The PDK used here is ASAP7 with modified .lib files: the timing, capacitance and power values were changed, while the .lef, .gds and wire RC files are unchanged. All results below are for the modified .lib, and differ from what the original PDK gives.

**config.mk**
```make
export PLATFORM = asap7
export DESIGN_NAME = mips_run_monitor
export DESIGN_NICKNAME = d
export VERILOG_FILES = /design/src/rtl/mips_run_monitor.sv
export SDC_FILE = /design/constraint.sdc
export NUM_CORES = 1
export LEC_CHECK = 0
export BUFFER_PORTS_ARGS = -buffer_cell BUFx2_ASAP7_75t_R
export CAP_MARGIN = 10
export CORE_MARGIN = 1.5
export CORE_UTILIZATION = 49
export CORNER = WC
export DETAILED_ROUTE_END_ITERATION = 6
export PLACE_DENSITY = 0.79
export SLEW_MARGIN = 20
export SYNTH_ARGS = -nofsm -noshare
export SYNTH_HDL_FRONTEND = slang
export SYNTH_SLANG_ARGS = --single-unit
export TNS_END_PERCENT = 10
export WC_NLDM_LIB_FILES = /design/modified/asap7sc7p5t_AO_RVT_SS_nldm_211120.lib /design/modified/asap7sc7p5t_INVBUF_RVT_SS_nldm_220122.lib /design/modified/asap7sc7p5t_OA_RVT_SS_nldm_211120.lib /design/modified/asap7sc7p5t_SIMPLE_RVT_SS_nldm_211120.lib /design/modified/asap7sc7p5t_SEQ_RVT_SS_nldm_220123.lib
```
**constraint.sdc**
```tcl
# times in ps, capacitances in fF
create_clock -name clk -period 525 [get_ports clk]
set_input_delay 52.5 -clock clk [delete_from_list [all_inputs] [get_ports clk]]
set_output_delay 52.5 -clock clk [all_outputs]
set_load 3 [all_outputs]
```
**src/rtl/mips_run_monitor.sv**
```systemverilog
`default_nettype none
// ============================================================================
// mips_run_monitor : gates CPU execution for a cycle budget / PC breakpoint,
//                    then streams final PC state and the register file out.
// Revision: 1.0
// ============================================================================
module mips_run_monitor #(
  parameter int DATA_W  = 32,
  parameter int PC_W    = 32,
  parameter int NREGS   = 32,
  parameter int CYCLE_W = 32,
  parameter int IDX_W   = $clog2(NREGS)
) (
  input  logic               clk,
  input  logic               rst_n,
  input  logic               start,
  input  logic [CYCLE_W-1:0] max_cycles,
  input  logic [PC_W-1:0]    halt_pc,
  input  logic               halt_on_pc_en,
  input  logic [PC_W-1:0]    pc,
  output logic               cpu_run,
  output logic [IDX_W-1:0]   rf_addr,
  input  logic [DATA_W-1:0]  rf_data,
  output logic               dump_valid,
  input  logic               dump_ready,
  output logic [IDX_W-1:0]   dump_idx,
  output logic [DATA_W-1:0]  dump_data,
  output logic [PC_W-1:0]    final_pc,
  output logic [CYCLE_W-1:0] cycle_count,
  output logic [1:0]         halt_cause,
  output logic               busy,
  output logic               done
);

  localparam logic [1:0] S_IDLE = 2'd0;
  localparam logic [1:0] S_RUN  = 2'd1;
  localparam logic [1:0] S_DUMP = 2'd2;
  localparam logic [1:0] S_DONE = 2'd3;

  localparam logic [IDX_W-1:0]   C_LAST_IDX = IDX_W'(NREGS - 1);
  localparam logic [IDX_W-1:0]   C_IDX_ONE  = IDX_W'(1);
  localparam logic [CYCLE_W-1:0] C_CYC_ONE  = CYCLE_W'(1);

  logic [1:0]         r_state;
  logic [1:0]         w_next_state;
  logic [CYCLE_W-1:0] r_max_cycles;
  logic [PC_W-1:0]    r_halt_pc;
  logic               r_halt_en;
  logic [CYCLE_W-1:0] r_cycle_count;
  logic [PC_W-1:0]    r_final_pc;
  logic [1:0]         r_halt_cause;
  logic [IDX_W-1:0]   r_idx;

  logic w_bp_hit;
  logic w_budget_out;
  logic w_run;
  logic w_start_acc;
  logic w_dump_fire;

  assign w_bp_hit     = r_halt_en && (pc == r_halt_pc);
  assign w_budget_out = (r_cycle_count == r_max_cycles);
  // Combinational so the instruction sitting at the breakpoint never issues.
  assign w_run        = (r_state == S_RUN) && !w_bp_hit && !w_budget_out;
  assign w_start_acc  = start && ((r_state == S_IDLE) || (r_state == S_DONE));
  assign w_dump_fire  = (r_state == S_DUMP) && dump_ready;

  always_ff @(posedge clk or negedge rst_n) begin
    if (!rst_n) begin
      r_state <= S_IDLE;
    end else begin
      r_state <= w_next_state;
    end
  end

  always_comb begin
    w_next_state = r_state;
    case (r_state)
      S_IDLE, S_DONE: if (start)                                 w_next_state = S_RUN;
      S_RUN:          if (!w_run)                                w_next_state = S_DUMP;
      S_DUMP:         if (dump_ready && (r_idx == C_LAST_IDX))   w_next_state = S_DONE;
      default:                                                   w_next_state = S_IDLE;
    endcase
  end

  always_comb begin
    cpu_run    = w_run;
    busy       = (r_state == S_RUN) || (r_state == S_DUMP);
    done       = (r_state == S_DONE);
    dump_valid = (r_state == S_DUMP);
    rf_addr    = (r_state == S_DUMP) ? r_idx : '0;
    dump_idx   = rf_addr;
  end

  always_ff @(posedge clk or negedge rst_n) begin
    if (!rst_n) begin
      r_max_cycles  <= '0;
      r_halt_pc     <= '0;
      r_halt_en     <= 1'b0;
      r_cycle_count <= '0;
      r_final_pc    <= '0;
      r_halt_cause  <= 2'b00;
      r_idx         <= '0;
    end else if (w_start_acc) begin
      r_max_cycles  <= max_cycles;
      r_halt_pc     <= halt_pc;
      r_halt_en     <= halt_on_pc_en;
      r_cycle_count <= '0;
      r_halt_cause  <= 2'b00;
      r_idx         <= '0;
    end else if (r_state == S_RUN) begin
      if (w_run) begin
        r_cycle_count <= r_cycle_count + C_CYC_ONE;
      end else begin
        r_final_pc   <= pc;
        r_halt_cause <= {w_bp_hit, w_budget_out};
      end
    end else if (w_dump_fire && (r_idx != C_LAST_IDX)) begin
      r_idx <= r_idx + C_IDX_ONE;
    end
  end

  assign dump_data   = rf_data;
  assign final_pc    = r_final_pc;
  assign cycle_count = r_cycle_count;
  assign halt_cause  = r_halt_cause;

endmodule
`default_nettype wire

```
**asap7_excerpts/config.mk**
```make
# Some lines of asap7/config.mk
# The design's config.mk overrides what is set with ?=.
export DONT_USE_CELLS          = *x1p*_ASAP7* *xp*_ASAP7*
export DONT_USE_CELLS          += SDF* ICG*
export PLACE_DENSITY ?= 0.60
export MIN_ROUTING_LAYER       ?= M2
export MIN_CLK_ROUTING_LAYER   ?= M4
export MAX_ROUTING_LAYER       ?= M7
```
**asap7_excerpts/tech.lef**
```lef
# Some lines of asap7/lef/asap7_tech_1x_201209.lef
LAYER M2
  TYPE ROUTING ;
  DIRECTION HORIZONTAL ;
  WIDTH 0.018 ;
  PITCH 0.045 0.036 ;
END M2
LAYER M3
  TYPE ROUTING ;
  DIRECTION VERTICAL ;
  PITCH 0.036 ;
  WIDTH 0.018 ;
END M3
LAYER M4
  TYPE ROUTING ;
  DIRECTION HORIZONTAL ;
  PITCH 0.048 ;
  WIDTH 0.024 ;
END M4
LAYER M5
  TYPE ROUTING ;
  DIRECTION VERTICAL ;
  PITCH 0.048 ;
  WIDTH 0.024 ;
END M5
LAYER M6
  TYPE ROUTING ;
  DIRECTION HORIZONTAL ;
  PITCH 0.064 ;
  WIDTH 0.032 ;
END M6
LAYER M7
  TYPE ROUTING ;
  DIRECTION VERTICAL ;
  PITCH 0.064 ;
  WIDTH 0.032 ;
  TYPE ROUTING ;
  DIRECTION VERTICAL ;
END M7
# Some lines of asap7/lef/asap7sc7p5t_28_R_1x_220121a.lef
SITE asap7sc7p5t
  CLASS CORE ;
  SIZE 0.054 BY 0.270 ;
END asap7sc7p5t
```
**asap7_excerpts/setRC.tcl**
```tcl
# Some lines of asap7/setRC.tcl
# Resistance in kohm and capacitance in fF, per um of wire. Final timing uses extracted values instead.
set_layer_rc -layer M2 -resistance 4.62311E-02 -capacitance 1.84542E-01
set_layer_rc -layer M3 -resistance 3.63251E-02 -capacitance 1.53955E-01
set_layer_rc -layer M4 -resistance 2.03083E-02 -capacitance 1.89434E-01
set_layer_rc -layer M5 -resistance 1.93005E-02 -capacitance 1.71593E-01
set_layer_rc -layer M6 -resistance 1.18619E-02 -capacitance 1.76146E-01
set_layer_rc -layer M7 -resistance 1.25311E-02 -capacitance 1.47030E-01
set_wire_rc -signal -resistance 3.23151E-02 -capacitance 1.73323E-01
set_wire_rc -clock -resistance 5.13971E-02 -capacitance 1.44549E-01
```
**asap7_excerpts/modified/cells.lib**
```liberty
/* modified .lib (not the original values) */
/* Excerpt of the modified library that the flow read. It holds, for a selection of cell families,
   the type with the most total area after synthesis of run 1. It also covers part of the worst
   setup path after layout of run 1. Some of that path's arcs have their delay table, with only the
   index points near the path's slews and loads. Where several tables fit an arc's edges, the
   slowest sets its delay; tables that set no delay on this path are left out. Further tables are
   examples, with their first few index points only. Units and nominal conditions, the same in each
   file, are given once. Other cells, attributes and tables are omitted. */
/* /design/modified/asap7sc7p5t_AO_RVT_SS_nldm_211120.lib (modified) */
library (asap7sc7p5t_AO_RVT_SS_nldm_211120) {
  delay_model : table_lookup;
  capacitive_load_unit (1,ff);
  leakage_power_unit : "1pW";
  time_unit : "1ps";
  voltage_unit : "1V";
  nom_voltage : 0.63;
  lu_table_template (delay_template_7x7_x1) {
    variable_1 : input_net_transition;
    variable_2 : total_output_net_capacitance;
  }
  power_lut_template (power_template_7x7_x1) {
    variable_1 : input_transition_time;
    variable_2 : total_output_net_capacitance;
  }
  cell (AO21x1_ASAP7_75t_R) {
    area : 0.08748;
    leakage_power () {
      value : 1037.12;
    }
    pin (Y) {
      direction : output;
      function : "(A1 * A2) + (B)";
      max_capacitance : 46.08;
      timing () {
        related_pin : "A1";
        timing_sense : positive_unate;
        timing_type : combinational;
        cell_rise (delay_template_7x7_x1) {
          index_1 ("5, 10, 20");
          index_2 ("0.72, 1.44");
          values ( \
            "31.3989, 38.0804", \
            "33.0057, 39.6911", \
            "36.1134, 42.7552" \
          );
        }
      }
      internal_power () {
        related_pin : "B";
        when : "(!A1 * !A2)";
        rise_power (power_template_7x7_x1) {
          index_1 ("5, 10");
          index_2 ("0.72, 1.44");
          values ( \
            "0.0842187, 0.0869815", \
            "0.0817792, 0.0846489" \
          );
        }
      }
    }
    pin (A1) {
      direction : input;
      capacitance : 0.674003;
      rise_capacitance : 0.674003;
      fall_capacitance : 0.664249;
    }
    pin (A2) {
      direction : input;
      capacitance : 0.69201;
      rise_capacitance : 0.691698;
      fall_capacitance : 0.69201;
    }
    pin (B) {
      direction : input;
      capacitance : 0.693175;
      rise_capacitance : 0.688197;
      fall_capacitance : 0.693175;
    }
  }
}
/* /design/modified/asap7sc7p5t_INVBUF_RVT_SS_nldm_220122.lib (modified) */
library (asap7sc7p5t_INVBUF_RVT_SS_nldm_211120) {
  lu_table_template (delay_template_7x7_x1) {
    variable_1 : input_net_transition;
    variable_2 : total_output_net_capacitance;
  }
  cell (BUFx2_ASAP7_75t_R) {
    area : 0.0729;
    leakage_power () {
      value : 1508.72;
    }
    pin (Y) {
      direction : output;
      function : "A";
      max_capacitance : 92.16;
    }
    pin (A) {
      direction : input;
      capacitance : 0.47611;
      rise_capacitance : 0.47611;
      fall_capacitance : 0.475992;
    }
  }
  cell (BUFx6f_ASAP7_75t_R) {
    area : 0.1458;
    pin (Y) {
      direction : output;
      function : "A";
      max_capacitance : 184.32;
      timing () {
        related_pin : "A";
        timing_sense : positive_unate;
        timing_type : combinational;
        cell_fall (delay_template_7x7_x1) {
          index_1 ("10, 20, 40");
          index_2 ("2.88, 5.76");
          values ( \
            "21.5263, 24.3466", \
            "24.487, 27.3636", \
            "30.3355, 33.2318" \
          );
        }
      }
    }
    pin (A) {
      direction : input;
      capacitance : 1.05209;
      rise_capacitance : 1.05209;
      fall_capacitance : 1.05094;
    }
  }
  cell (INVx1_ASAP7_75t_R) {
    area : 0.04374;
    leakage_power () {
      value : 417.223;
    }
    pin (Y) {
      direction : output;
      function : "!A";
      max_capacitance : 46.08;
    }
    pin (A) {
      direction : input;
      capacitance : 0.584554;
      rise_capacitance : 0.584554;
      fall_capacitance : 0.583893;
    }
  }
  cell (INVx2_ASAP7_75t_R) {
    area : 0.05832;
    pin (Y) {
      direction : output;
      function : "!A";
      max_capacitance : 92.16;
      timing () {
        related_pin : "A";
        timing_sense : negative_unate;
        timing_type : combinational;
        cell_fall (delay_template_7x7_x1) {
          index_1 ("20, 40");
          index_2 ("1.44, 2.88, 5.76");
          values ( \
            "15.2028, 20.1551, 28.5734", \
            "20.5048, 27.3991, 37.8121" \
          );
        }
      }
    }
    pin (A) {
      direction : input;
      capacitance : 1.12045;
      rise_capacitance : 1.12045;
      fall_capacitance : 1.11873;
    }
  }
}
/* /design/modified/asap7sc7p5t_OA_RVT_SS_nldm_211120.lib (modified) */
library (asap7sc7p5t_OA_RVT_SS_nldm_211120) {
  lu_table_template (delay_template_7x7_x1) {
    variable_1 : input_net_transition;
    variable_2 : total_output_net_capacitance;
  }
  cell (OA211x2_ASAP7_75t_R) {
    area : 0.11664;
    leakage_power () {
      value : 2716.11;
    }
    pin (Y) {
      direction : output;
      function : "(A1 * B * C) + (A2 * B * C)";
      max_capacitance : 92.16;
      timing () {
        related_pin : "A1";
        timing_sense : positive_unate;
        timing_type : combinational;
        cell_rise (delay_template_7x7_x1) {
          index_1 ("5, 10");
          index_2 ("1.44, 2.88");
          values ( \
            "46.1574, 54.1172", \
            "47.8501, 55.7905" \
          );
        }
      }
    }
    pin (A1) {
      direction : input;
      capacitance : 0.515871;
      rise_capacitance : 0.513062;
      fall_capacitance : 0.515871;
    }
    pin (A2) {
      direction : input;
      capacitance : 0.548799;
      rise_capacitance : 0.548799;
      fall_capacitance : 0.548286;
    }
    pin (B) {
      direction : input;
      capacitance : 0.416034;
      rise_capacitance : 0.416034;
      fall_capacitance : 0.410326;
    }
    pin (C) {
      direction : input;
      capacitance : 0.427678;
      rise_capacitance : 0.427678;
      fall_capacitance : 0.419827;
    }
  }
}
/* /design/modified/asap7sc7p5t_SIMPLE_RVT_SS_nldm_211120.lib (modified) */
library (asap7sc7p5t_SIMPLE_RVT_SS_nldm_211120) {
  lu_table_template (delay_template_7x7_x1) {
    variable_1 : input_net_transition;
    variable_2 : total_output_net_capacitance;
  }
  power_lut_template (power_template_7x7_x1) {
    variable_1 : input_transition_time;
    variable_2 : total_output_net_capacitance;
  }
  cell (AND3x1_ASAP7_75t_R) {
    area : 0.08748;
    leakage_power () {
      value : 1372.1;
    }
    pin (Y) {
      direction : output;
      function : "(A * B * C)";
      max_capacitance : 46.08;
      timing () {
        related_pin : "A";
        timing_sense : positive_unate;
        timing_type : combinational;
        cell_rise (delay_template_7x7_x1) {
          index_1 ("5, 10");
          index_2 ("0.72, 1.44");
          values ( \
            "33.6575, 39.7803", \
            "34.928, 41.0147" \
          );
        }
      }
    }
    pin (A) {
      direction : input;
      capacitance : 0.641942;
      rise_capacitance : 0.640044;
      fall_capacitance : 0.641942;
    }
    pin (B) {
      direction : input;
      capacitance : 0.598026;
      rise_capacitance : 0.598026;
      fall_capacitance : 0.587321;
    }
    pin (C) {
      direction : input;
      capacitance : 0.597101;
      rise_capacitance : 0.597101;
      fall_capacitance : 0.584328;
    }
  }
  cell (NAND2x1_ASAP7_75t_R) {
    area : 0.08748;
    leakage_power () {
      value : 907.711;
    }
    pin (Y) {
      direction : output;
      function : "(!A) + (!B)";
      max_capacitance : 46.08;
    }
    pin (A) {
      direction : input;
      capacitance : 0.998891;
      rise_capacitance : 0.998891;
      fall_capacitance : 0.963814;
    }
    pin (B) {
      direction : input;
      capacitance : 0.9984;
      rise_capacitance : 0.9983;
      fall_capacitance : 0.9984;
    }
  }
  cell (NAND2x2_ASAP7_75t_R) {
    area : 0.1458;
    pin (Y) {
      direction : output;
      function : "(!A) + (!B)";
      max_capacitance : 92.16;
      timing () {
        related_pin : "B";
        timing_sense : negative_unate;
        timing_type : combinational;
        cell_rise (delay_template_7x7_x1) {
          index_1 ("40, 80, 160");
          index_2 ("2.88, 5.76");
          values ( \
            "23.662, 31.5878", \
            "31.6014, 42.277", \
            "42.6809, 57.3647" \
          );
        }
      }
    }
    pin (A) {
      direction : input;
      capacitance : 1.93452;
      rise_capacitance : 1.93452;
      fall_capacitance : 1.86876;
    }
    pin (B) {
      direction : input;
      capacitance : 2.06383;
      rise_capacitance : 2.06383;
      fall_capacitance : 2.06133;
    }
  }
  cell (NOR2x1_ASAP7_75t_R) {
    area : 0.08748;
    leakage_power () {
      value : 933.246;
    }
    pin (Y) {
      direction : output;
      function : "(!A * !B)";
      max_capacitance : 46.08;
      timing () {
        related_pin : "A";
        timing_sense : negative_unate;
        timing_type : combinational;
        cell_rise (delay_template_7x7_x1) {
          index_1 ("5, 10");
          index_2 ("0.72, 1.44, 2.88");
          values ( \
            "11.9924, 15.9915, 23.9024", \
            "13.396, 17.4248, 25.3682" \
          );
        }
      }
      internal_power () {
        related_pin : "B";
        rise_power (power_template_7x7_x1) {
          index_1 ("5, 10, 20");
          index_2 ("0.72, 1.44");
          values ( \
            "0.116391, 0.118085", \
            "0.11327, 0.115302", \
            "0.110753, 0.112406" \
          );
        }
      }
    }
    pin (A) {
      direction : input;
      capacitance : 1.10944;
      rise_capacitance : 1.07745;
      fall_capacitance : 1.10944;
    }
    pin (B) {
      direction : input;
      capacitance : 1.12767;
      rise_capacitance : 1.12767;
      fall_capacitance : 1.12564;
    }
  }
  cell (OR2x2_ASAP7_75t_R) {
    area : 0.08748;
    leakage_power () {
      value : 1912.36;
    }
    pin (Y) {
      direction : output;
      function : "(A) + (B)";
      max_capacitance : 92.16;
    }
    pin (A) {
      direction : input;
      capacitance : 0.629135;
      rise_capacitance : 0.617975;
      fall_capacitance : 0.629135;
    }
    pin (B) {
      direction : input;
      capacitance : 0.647472;
      rise_capacitance : 0.647472;
      fall_capacitance : 0.646134;
    }
  }
  cell (OR4x1_ASAP7_75t_R) {
    area : 0.10206;
    pin (Y) {
      direction : output;
      function : "(A) + (B) + (C) + (D)";
      max_capacitance : 46.08;
      timing () {
        related_pin : "A";
        timing_sense : positive_unate;
        timing_type : combinational;
        cell_fall (delay_template_7x7_x1) {
          index_1 ("20, 40");
          index_2 ("2.88, 5.76");
          values ( \
            "60.5264, 75.265", \
            "64.785, 79.501" \
          );
        }
      }
    }
    pin (A) {
      direction : input;
      capacitance : 0.736804;
      rise_capacitance : 0.736804;
      fall_capacitance : 0.733056;
    }
    pin (B) {
      direction : input;
      capacitance : 0.67814;
      rise_capacitance : 0.66963;
      fall_capacitance : 0.67814;
    }
    pin (C) {
      direction : input;
      capacitance : 0.672784;
      rise_capacitance : 0.66227;
      fall_capacitance : 0.672784;
    }
    pin (D) {
      direction : input;
      capacitance : 0.698178;
      rise_capacitance : 0.685337;
      fall_capacitance : 0.698178;
    }
  }
  cell (TIEHIx1_ASAP7_75t_R) {
    area : 0.04374;
    leakage_power () {
      value : 0.84639;
    }
    pin (H) {
      direction : output;
      function : "1";
    }
  }
  cell (XNOR2x2_ASAP7_75t_R) {
    area : 0.16038;
    leakage_power () {
      value : 2197.57;
    }
    pin (Y) {
      direction : output;
      function : "(A * B) + (!A * !B)";
      max_capacitance : 92.16;
      timing () {
        related_pin : "A";
        timing_sense : negative_unate;
        timing_type : combinational;
        when : "!B";
        cell_fall (delay_template_7x7_x1) {
          index_1 ("40, 80, 160");
          index_2 ("1.44, 2.88");
          values ( \
            "62.7451, 68.3578", \
            "71.6448, 77.2935", \
            "84.6998, 90.2966" \
          );
        }
      }
    }
    pin (A) {
      direction : input;
      capacitance : 1.18187;
      rise_capacitance : 1.1808;
      fall_capacitance : 1.18187;
    }
    pin (B) {
      direction : input;
      capacitance : 1.12502;
      rise_capacitance : 1.12502;
      fall_capacitance : 1.01348;
    }
  }
}
/* /design/modified/asap7sc7p5t_SEQ_RVT_SS_nldm_220123.lib (modified) */
library (asap7sc7p5t_SEQ_RVT_SS_nldm_220123) {
  lu_table_template (delay_template_7x7) {
    variable_1 : input_net_transition;
    variable_2 : total_output_net_capacitance;
  }
  power_lut_template (passive_power_template_7x1) {
    variable_1 : input_transition_time;
  }
  cell (DFFASRHQNx1_ASAP7_75t_R) {
    area : 0.37908;
    leakage_power () {
      value : 4164.57;
    }
    pin (QN) {
      direction : output;
      function : "IQN";
      max_capacitance : 46.08;
      timing () {
        related_pin : "CLK";
        timing_sense : non_unate;
        timing_type : rising_edge;
        cell_rise (delay_template_7x7) {
          index_1 ("10, 20, 40, 80");
          index_2 ("0.72, 1.44, 2.88");
          values ( \
            "67.2102, 74.2968, 86.0232", \
            "70.4451, 77.5385, 89.2664", \
            "76.4851, 83.5605, 95.2859", \
            "85.9673, 93.043, 104.771" \
          );
        }
      }
    }
    pin (CLK) {
      direction : input;
      capacitance : 0.533798;
      rise_capacitance : 0.533798;
      fall_capacitance : 0.533077;
      internal_power () {
        when : "(!D * !RESETN * !SETN * !QN)";
        rise_power (passive_power_template_7x1) {
          index_1 ("5, 10, 20");
          values ( \
            "0.127361, 0.126418, 0.124924" \
          );
        }
      }
    }
    pin (D) {
      direction : input;
      capacitance : 0.649208;
      rise_capacitance : 0.649208;
      fall_capacitance : 0.641682;
    }
    pin (RESETN) {
      direction : input;
      capacitance : 0.865951;
      rise_capacitance : 0.865951;
      fall_capacitance : 0.862311;
    }
    pin (SETN) {
      direction : input;
      capacitance : 1.26248;
      rise_capacitance : 1.26248;
      fall_capacitance : 1.26186;
    }
    ff (IQN,IQNN) {
      clear : "!SETN";
      clocked_on : "CLK";
      next_state : "!D";
      preset : "!RESETN";
    }
  }
}
```
# results with the modified .lib
* The excerpt's cells in the synthesized netlist of run 1
Cells by type:
- DFFASRHQNx1 | number 138, total area 52.313 um^2
- AO21x1 | number 103, total area 9.010 um^2
- NOR2x1 | number 88, total area 7.698 um^2
- XNOR2x2 | number 48, total area 7.698 um^2
- BUFx2 | number 90, total area 6.561 um^2
- AND3x1 | number 43, total area 3.762 um^2
- INVx1 | number 84, total area 3.674 um^2
- OR2x2 | number 23, total area 2.012 um^2
- OR4x1 | number 18, total area 1.837 um^2
- OA211x2 | number 15, total area 1.750 um^2
- NAND2x1 | number 14, total area 1.225 um^2
- BUFx6f | number 2, total area 0.292 um^2
- TIEHIx1 | number 1, total area 0.044 um^2
- types not in the excerpt (24) | number 162, total area 20.879 um^2
- all cells | number 829, total area 118.754 um^2

* Worst setup path after layout of run 1, arc by arc
Loads are pin plus wire capacitance. Wire resistance can move a delay away from a plain table lookup.
Start of the path: path kind flip-flop to output port, clock arrival at the launching flip-flop 101.8 ps
Arcs:
- DFFASRHQNx1 | arc CLK -> QN, edges rise -> rise, input wire delay 0.0 ps, input slew 21.9 ps, load 2.87 fF, arc delay 89.7 ps, output arrival 191.5 ps
- XNOR2x2 | arc A -> Y, edges rise -> fall, input wire delay 0.2 ps, input slew 54.4 ps, load 0.81 fF, arc delay 63.5 ps, output arrival 255.2 ps
- OR4x1 | arc D -> Y, edges fall -> fall, input wire delay 0.1 ps, input slew 16.1 ps, load 3.04 fF, arc delay 66.8 ps, output arrival 322.1 ps
- OR3x1 | arc C -> Y, edges fall -> fall, input wire delay 0.7 ps, input slew 41.4 ps, load 1.69 fF, arc delay 50.3 ps, output arrival 373.1 ps
- OR4x1 | arc A -> Y, edges fall -> fall, input wire delay 0.1 ps, input slew 25.5 ps, load 3.91 fF, arc delay 66.6 ps, output arrival 439.8 ps
- NAND2x2 | arc B -> Y, edges fall -> rise, input wire delay 0.8 ps, input slew 49.9 ps, load 2.93 fF, arc delay 25.6 ps, output arrival 466.3 ps
- INVx2 | arc A -> Y, edges rise -> fall, input wire delay 0.6 ps, input slew 28.9 ps, load 1.17 fF, arc delay 16.4 ps, output arrival 483.3 ps
- BUFx6f | arc A -> Y, edges fall -> fall, input wire delay 0.1 ps, input slew 15.6 ps, load 3.13 fF, arc delay 23.3 ps, output arrival 506.7 ps
At the end point: arrival time 507.1 ps, data required time 472.5 ps, setup slack -34.6 ps

# results with the modified .lib
==> impl_metrics.toml, run 1 <==
[status]
status = "finished with violations"
violations = "negative setup slack"

[floorplan]
coreArea_um2 = 239
initial_core_util_pct = 49.6
io_pins = 245
die_area_um2 = 345
die_w_um = 18.6
num_rows = 57
die_y_um = 18.6

[synth]
ys_types = 37
yosysSeqAreaShare_pct = 44.1
syn_inst = 829
ys_top_cells_by_area = "DFFASRHQNx1, AO21x1, NOR2x1"
avgSynthCellArea_um2 = 0.143
synth_area_um2 = 119
synth_area_leader_cell = "DFFASRHQNx1"
synth-seq-cells = 138
ys.flop_type = "DFFASRHQNx1"
synthArstFlopShare_pct = 100
yosysTopAreaCellShare_pct = 44.1
ys.warnings.count = 1

[layout]
final_util_pct = 66.1
layout-drive-gt1-share_pct = 44.2
fin_nets = 1403
areaGrowthSynthToFinish_pct = 33.2
fillCellCount = 1176
num_antenna_cells = 0

[power_and_ir_drop]
p_per_area_mw_per_mm2 = 5820
ir_worst_vdd_v = 0.00263
total_power_mw = 0.920
power_leakage_nw = 1410

[sta]
drv_slew = 0
fin_setup_tns_ps = -87.1
hold_ws_ps = 9.73
finalCriticalPeriod_ps = 560
post-route-period-util_pct = 107
fin_skew_ps = 8.54
setup_viol = 12
finalHoldViolCount = 0
slew_headroom_pct = 45.4
tightest_slew_ps = 175
timing.fmax_ghz = 1.79
postLayoutSetupSlackWorst_ps = -34.6
rsz0062_at_grt = "yes"

[clock_tree]
insertion_delay_ps = 104
root_buffer = "BUFx4"
cts.reportedPaths.clkPinSlew_ps = 22
tritoncts = "built"
cts.sinks = 138
clockBufferDepth = 2
numCtsBuffers = 17
htree_levels = 4

[setup_path]
startpoint = "r_halt_pc[12]$_DFFE_PN0P_"
cp_max_fo = 3
max_stage_delay_ps = 90
critPathTopFamily = "simple AND/OR/NAND/NOR gates"
slowest_stage = "DFFASRHQNx1"
r2r_setup_slack_ps = -12
r2r_start = "cycle_count[0]$_DFFE_PN0P_"
end_kind = "primary output"
path_buf_inv = 2
cp.required_ps = 473
crit_top_cell = "OR4x1"
r2r_cells = 7
cp_cell_sequence = "XNOR2x2 > OR4x1 > OR3x1 > OR4x1 > NAND2x2 > INVx2 > BUFx6f"
r2r-end = "cycle_count[28]$_DFFE_PN0P_"
path_class = "register to primary output"
start_kind = "register"
crit_end = "cpu_run"
cp.arrival_ps = 507
worstSetupPathDepth = 7

[placed_design]
pre_cts_ws_ps = 1.05
gp_congestion = 0.594
dp_hpwl_mm = 2.30
numPortBuffers = 180

[global_routing]
grt_pass1_vias = 8794
grt_pass1_wl_mm = 4.62
grt_usage_pct = 10.5
grt_max_degree = 56
overflow = 0

[detailed_routing]
wl_m2_mm = 1.04
m4WireLength_um = 401
drt-vias-per-instance = 6.81
dr_wl_m3_mm = 1.42
ant_nets = 0
via_count = 9519
totalWireLength_mm = 3.06
drt_first_pass_iters = 4
drcViolationCount = 0
drtIter0Drc = 271
wl_per_cell_um = 2.19

[job]
cap_violations = 0

[min_path]
min_path_type = "primary input to register"
[Yosys cell counts, types with 4 or more instances]
cell / n
OR2x2: 23
AO21x1: 103
INVx1: 84
NOR3x1: 9
OR5x1: 15
OA211x2: 15
AND2x2: 15
OR3x1: 23
OR4x1: 18
AND3x1: 43
OAI21x1: 9
XNOR2x2: 48
NOR2x1: 88
AND4x1: 23
NAND2x1: 14
BUFx2: 90
DFFASRHQNx1: 138
OA21x2: 5
AO31x2: 14
AND5x1: 4
XOR2x2: 18
BUFx3: 4
[cell type report]
type	instances	area [µm²]	area share, %
Multi-Input combinational cell	510	55.9	35.4
Inverter	84	3.69	2.33
Tap cell	114	3.32	2.10
Sequential cell	138	52.3	33.1
Tie cell	138	6.04	3.82
Clock buffer	19	3.60	2.28
Clock inverter	13	2.73	1.72
Timing Repair Buffer	381	30.5	19.3
[registers in the layout, indices dropped and copies added (netlist names)]
name          count
final_pc         32
cycle_count      32
r_halt_pc        32
halt_cause        2
r_state           2
r_idx             5
r_max_cycles     32
r_halt_en         1
[where the power goes]
part / internal (mW) / switching (mW) / leakage [nW]
Clock: 0.0917 / 0.125 / 75.1
Combinational: 0.222 / 0.236 / 1020
Sequential: 0.176 / 0.0668 / 321
[worst min path at each step]
stage / endpoint / startpoint / cells past startpoint / slack (ps)
4_1_cts: final_pc[4]$_DFFE_PN0P_ / pc[4] / 2 / 1
5_1_grt: r_max_cycles[10]$_DFFE_PN0P_ / max_cycles[10] / 3 / 3
3_3_place_gp: halt_cause[1]$_DFFE_PN0P_ / halt_cause[1]$_DFFE_PN0P_ / 1 / 84
2_1_floorplan: cycle_count[0]$_DFFE_PN0P_ / rst_n / 0 / 28
3_5_place_dp: final_pc[20]$_DFFE_PN0P_ / rst_n / 1 / 83
6_report: r_max_cycles[10]$_DFFE_PN0P_ / max_cycles[10] / 3 / 10
[metrics by stage]
stage	std cells	cell area, µm²
2_1_floorplan	966	125
3_3_place_gp	1237	141
3_5_place_dp	1237	141
4_1_cts	1373	156
5_1_grt	1397	158
6_report	1397	158
[layer usage]
| metal | share of wire, % | global-route usage, % |
|---|---|---|
| M7 | 0 | 0 |
| M6 | 0.065 | 0.0716 |
| M5 | 6.3 | 4.30 |
| M4 | 13 | 3.42 |
| M3 | 46 | 20.2 |
| M2 | 34 | 24.0 |
[cell usage in the layout, fill, tap and decap left out, drive strengths merged, types with 3 or more instances in the layout]
cell type	instances
BUF	400
DFFASRHQN	138
TIEHI	138
AO21	103
INV	91
NOR2	88
XNOR2	48
AND3	43
OR2	23
OR3	23
AND4	23
OR4	20
XOR2	18
OR5	16
AND2	15
OA211	15
AO31	14
NAND2	14
OAI21	9
NOR3	9
CKINVDC	6
OA21	5
AND5	4
OA31	3
AOI21	3
AO22	3
[worst reg2reg max path, delay by kind of cell (launching register included)]
| family | cells | stage delay [ps] |
|---|---|---|
| and+or+nand+nor | 5 | 370 |
| DFF | 1 | 85 |
| buffers and inverters | 1 | 30 |
| AOI/OAI and AO/OA | 1 | 19 |
[repair_timing]
action	4_1_cts	5_1_grt
hold endpoints to repair	166	5
gates cloned	0	0
pin swaps	11	24
setup buffers	7	21
endpoints found under the setup margin	2	28
resized for setup	8	9
hold buffers	97	3
[cells by family after synthesis]
logic type	after synthesis	share of synthesized area, %
simple gates	280	22.4
buf+inv	180	9.16
compound gates	164	15.5
flops	138	44.1
xor+xnor	66	8.91
other cells	1	0.0368
No activity file was read; power rests on OpenSTA's default activity.
==> run 2, diff against run 1 <==
--- a/config.mk
+++ b/config.mk
@@ -10,6 +10,7 @@
 export CORE_MARGIN = 1.5
-export CORE_UTILIZATION = 49
+export CORE_UTILIZATION = 50
 export CORNER = WC
+export CTS_BUF_LIST = BUFx2_ASAP7_75t_R BUFx4_ASAP7_75t_R BUFx8_ASAP7_75t_R
 export DETAILED_ROUTE_END_ITERATION = 6
-export PLACE_DENSITY = 0.79
+export PLACE_DENSITY = 0.8
 export SLEW_MARGIN = 20
==> constraint.sdc (replaced) <==
# times in ps, capacitances in fF
create_clock -name clk -period 525 [get_ports clk]
set_input_delay 26.25 -clock clk [delete_from_list [all_inputs] [get_ports clk]]
set_output_delay 26.25 -clock clk [all_outputs]
set_load 3 [all_outputs]
# results with the modified .lib
==> impl_metrics.toml, run 2 (synthesized netlist as in run 1, its figures left out) <==
[detailed_routing]
ant_nets = 0
totalWireLength_mm = 3.40
drt-vias-per-instance = 6.96
drcViolationCount = 0
wl_per_cell_um = 2.27
drtIter0Drc = 235
drt_first_pass_iters = 4
via_count = 10435

[setup_path]
path_buf_inv = 3
path_class = "register to primary output"
cp.required_ps = 499
crit_top_cell = "OR4x1"
critPathTopFamily = "simple AND/OR/NAND/NOR gates"
slowest_stage = "DFFASRHQNx1"
cp.arrival_ps = 515
cp_cell_sequence = "XNOR2x2 > OR4x1 > OR3x1 > OR4x1 > BUFx3 > NAND2x2 > INVx2 > BUFx6f"
cp_max_fo = 2
end_kind = "primary output"
start_kind = "register"
max_stage_delay_ps = 84

[sta]
setup_viol = 6
rsz0062_at_grt = "yes"
timing.fmax_ghz = 1.85
hold_ws_ps = 3.23
finalCriticalPeriod_ps = 541
postLayoutSetupSlackWorst_ps = -16.1
fin_setup_tns_ps = -39.2
finalHoldViolCount = 0
tightest_slew_ps = 150
post-route-period-util_pct = 103
fin_skew_ps = 7.76
drv_slew = 0
slew_headroom_pct = 53.2

[floorplan]
coreArea_um2 = 233
num_rows = 56
io_pins = 245
die_y_um = 18.4
die_w_um = 18.4
initial_core_util_pct = 51.0
die_area_um2 = 339

[clock_tree]
cts.sinks = 138
insertion_delay_ps = 97
cts.reportedPaths.clkPinSlew_ps = 26
htree_levels = 4
tritoncts = "built"
root_buffer = "BUFx4"
numCtsBuffers = 17
clockBufferDepth = 2

[global_routing]
grt_usage_pct = 11.7
grt_pass1_wl_mm = 5.08
grt_max_degree = 57
grt_pass1_vias = 9563
overflow = 0

[status]
status = "finished with violations"
violations = "negative setup slack"

[power_and_ir_drop]
power_leakage_nw = 1490
p_per_area_mw_per_mm2 = 5520
ir_worst_vdd_v = 0.00234

[placed_design]
dp_hpwl_mm = 2.36
placed_cell_area_um2 = 143
gp_congestion = 0.580
pre_cts_ws_ps = 3.02
numPortBuffers = 180

[layout]
fin_nets = 1508
seqCellArea_um2 = 52.3
layout-drive-gt1-share_pct = 48.2
final_cell_mix = "BUFx2, DFFASRHQNx1, TIEHIx1"
fin_area_um2 = 164
num_antenna_cells = 0
areaGrowthSynthToFinish_pct = 38.5
fillCellCount = 999
final_common_cell = "BUFx2"
multi_input_area_um2 = 55.7
final_util_pct = 70.7

[job]
cap_violations = 0

[min_path]
min_path_type = "primary input to register"
## run 2: changes by cell type in the layout (fill, tap and decap cells not counted), sizes merged
| cell | previous run | this run |
|---|---|---|
| CKINVDC | 6 | 3 |
| INV | 91 | 95 |
| BUF | 400 | 503 |
## run 2: final timing paths
kind	startpoint	end	slack, ps	cells past startpoint
hold / removal	pc[26]	final_pc[26]$_DFFE_PN0P_	3	3
setup / recovery	r_halt_pc[21]$_DFFE_PN0P_	cpu_run	-16	8
setup reg to reg	cycle_count[2]$_DFFE_PN0P_	cycle_count[23]$_DFFE_PN0P_	-7	8
hold reg to reg	halt_cause[1]$_DFFE_PN0P_	halt_cause[1]$_DFFE_PN0P_	85	1
max in group asynchronous	rst_n	r_halt_pc[24]$_DFFE_PN0P_	448	5
min in group asynchronous	rst_n	r_max_cycles[13]$_DFFE_PN0P_	8	5
## run 2: report_power, final
| group | leakage, nW | switching [mW] | total (mW) | internal, mW |
|---|---|---|---|---|
| Sequential | 321 | 0.0648 | 0.241 | 0.176 |
| Combinational | 1110 | 0.248 | 0.480 | 0.230 |
| Clock | 57.1 | 0.117 | 0.187 | 0.0700 |
| Total | 1490 | 0.431 | 0.908 | 0.476 |
## run 2: timing repair
item	CTS	global route
endpoints found under the setup margin	2	50
endpoints found under the hold margin	138	9
hold buffers	185	9
setup buffers	11	14
pin swaps	5	30
## run 2: per-stage QoR
stage,power (mW),cells
after floorplan,0.584,966
after global placement,0.669,1249
after detailed placement,0.675,1249
after CTS,0.885,1476
after global routing,0.935,1499
final,0.908,1499
## run 2: final cells by class
cell class | count | area share, %
Inverter | 84 | 2.24
Clock inverter | 14 | 1.21
Timing Repair Buffer | 486 | 23.4
Tie cell | 138 | 3.67
Sequential cell | 138 | 31.8
Tap cell | 112 | 1.99
Multi-Input combinational cell | 510 | 33.9
Clock buffer | 17 | 1.76
## run 2: worst min-delay path, cell delays in order
cell and delay, ps:
BUFx2 20, BUFx2 30, AO21x1 43
## run 2: per-layer routing
| layer | vias to the layer above | track usage, % | wire length [µm] |
|---|---|---|---|
| M4 | 216 | 3.63 | 465 |
| M2 | 5531 | 26.3 | 1080 |
| M7 | - | 0 | 0 |
| M1 | 3706 | - | - |
| M6 | 0 | 0.0720 | 0 |
| M3 | 976 | 23.6 | 1670 |
| M5 | 6 | 4.02 | 188 |
==> run 3, diff against run 2 <==
BUFFER_PORTS_ARGS = -buffer_cell BUFx4_ASAP7_75t_R   (was -buffer_cell BUFx2_ASAP7_75t_R)
SLEW_MARGIN = not set   (was 20)
# results with the modified .lib
==> impl_metrics.toml, run 3 (synthesized netlist as in run 1, its figures left out) <==
[setup_path]
cp.required_ps = 499
cp.arrival_ps = 525
path_class = "register to primary output"
start_kind = "register"
end_kind = "primary output"
cp_max_fo = 2

[floorplan]
die_y_um = 18.4
die_w_um = 18.4
num_rows = 56
coreArea_um2 = 233
io_pins = 245
die_area_um2 = 339
initial_core_util_pct = 51.0

[layout]
multi_input_area_um2 = 55.9
seqCellArea_um2 = 52.3
layout-drive-gt1-share_pct = 47.3
fillCellCount = 1012
final_cell_mix = "BUFx4, BUFx2, DFFASRHQNx1, TIEHIx1, AO21x1"
num_antenna_cells = 0
final_common_cell = "BUFx4"
areaGrowthSynthToFinish_pct = 41.8
final_util_pct = 72.4
fin_nets = 1483

[clock_tree]
tritoncts = "built"
insertion_delay_ps = 98
numCtsBuffers = 17
clockBufferDepth = 2
root_buffer = "BUFx4"
cts.reportedPaths.clkPinSlew_ps = 26
htree_levels = 4
cts.sinks = 138

[sta]
slew_headroom_pct = 30.7
finalCriticalPeriod_ps = 551
tightest_slew_ps = 222
fin_setup_tns_ps = -70.1
postLayoutSetupSlackWorst_ps = -25.9
post-route-period-util_pct = 105
hold_ws_ps = 4.75
rsz0062_at_grt = "yes"
fin_skew_ps = 7.71
setup_viol = 23
finalHoldViolCount = 0
timing.fmax_ghz = 1.82
drv_slew = 0

[placed_design]
gp_congestion = 0.594
numPortBuffers = 180
dp_hpwl_mm = 2.41

[global_routing]
grt_pass1_wl_mm = 4.90
overflow = 0
grt_usage_pct = 11.3
grt_max_degree = 78
grt_pass1_vias = 9168

[detailed_routing]
drt_first_pass_iters = 4
drtIter0Drc = 229
drt-vias-per-instance = 6.99
via_count = 10316
wl_per_cell_um = 2.32
totalWireLength_mm = 3.43
ant_nets = 0
drcViolationCount = 0

[job]
cap_violations = 0

[power_and_ir_drop]
p_per_area_mw_per_mm2 = 5460
total_power_mw = 0.920
ir_worst_vdd_v = 0.00248
power_leakage_nw = 1610

[min_path]
min_path_type = "primary input to register"

[status]
status = "finished with violations"
violations = "negative setup slack"
==> run 3: cell type report <==
type                            instances  share of cell area [%]
Tie cell                              138                    3.58
Inverter                               84                    2.19
Sequential cell                       138                    31.1
Clock inverter                         15                    1.59
Tap cell                              112                    1.94
Clock buffer                           17                    1.72
Timing Repair Buffer                  461                    24.7
Multi-Input combinational cell        510                    33.2
==> run 3: power by group <==
part           leakage [nW]  internal (mW)  total [mW]  switching [mW]
registers               321          0.176       0.242          0.0656
clock network          60.4         0.0733       0.198           0.125
logic                  1230          0.231       0.480           0.247
total                  1610          0.480       0.920           0.438
==> run 3: per-layer routing <==
layer / part of all wire (%) / routed length, µm / GRT usage, %
M7: 0 / 0 / 0
M6: 0 / 0 / 0.0720
M5: 5.5 / 190 / 3.57
M4: 15 / 506 / 3.95
M3: 48 / 1640 / 21.9
M2: 32 / 1090 / 26.0
==> run 3: through the flow <==
step                      area (µm²)  std cells  setup slack, ps
after floorplan                  125        966            -21.2
after global placement           148       1250             3.65
after detailed placement         148       1250            -2.55
after CTS                        164       1424            -16.1
after global routing             168       1475            -33.6
final                            168       1475            -25.9
==> run 3: worst max-delay path, cell delays in order, from the launching register on <==
cell	delay, ps
DFFASRHQNx1	93
XNOR2x2	66
OR4x1	68
OR3x1	52
OR4x1	61
BUFx6f	30
NAND2x2	15
INVx2	17
BUFx6f	24
==> run 3: repair_timing <==
action | 4_1_cts | 5_1_grt
pin swaps | 9 | 34
hold endpoints to repair | 174 | 45
hold buffers | 132 | 45
endpoints found under the setup margin | 9 | 56
setup buffers | 10 | 6
==> run 3: final timing paths <==
kind	startpoint	endpoint	slack, ps	cells past startpoint
min in group asynchronous	rst_n	r_max_cycles[11]$_DFFE_PN0P_	8	5
max in group asynchronous	rst_n	final_pc[12]$_DFFE_PN0P_	422	5
min	pc[29]	final_pc[29]$_DFFE_PN0P_	5	3
max reg2reg	r_halt_pc[12]$_DFFE_PN0P_	cycle_count[26]$_DFFE_PN0P_	-12	7
min reg2reg	halt_cause[1]$_DFFE_PN0P_	halt_cause[1]$_DFFE_PN0P_	81	1
max	r_halt_pc[12]$_DFFE_PN0P_	cpu_run	-26	8
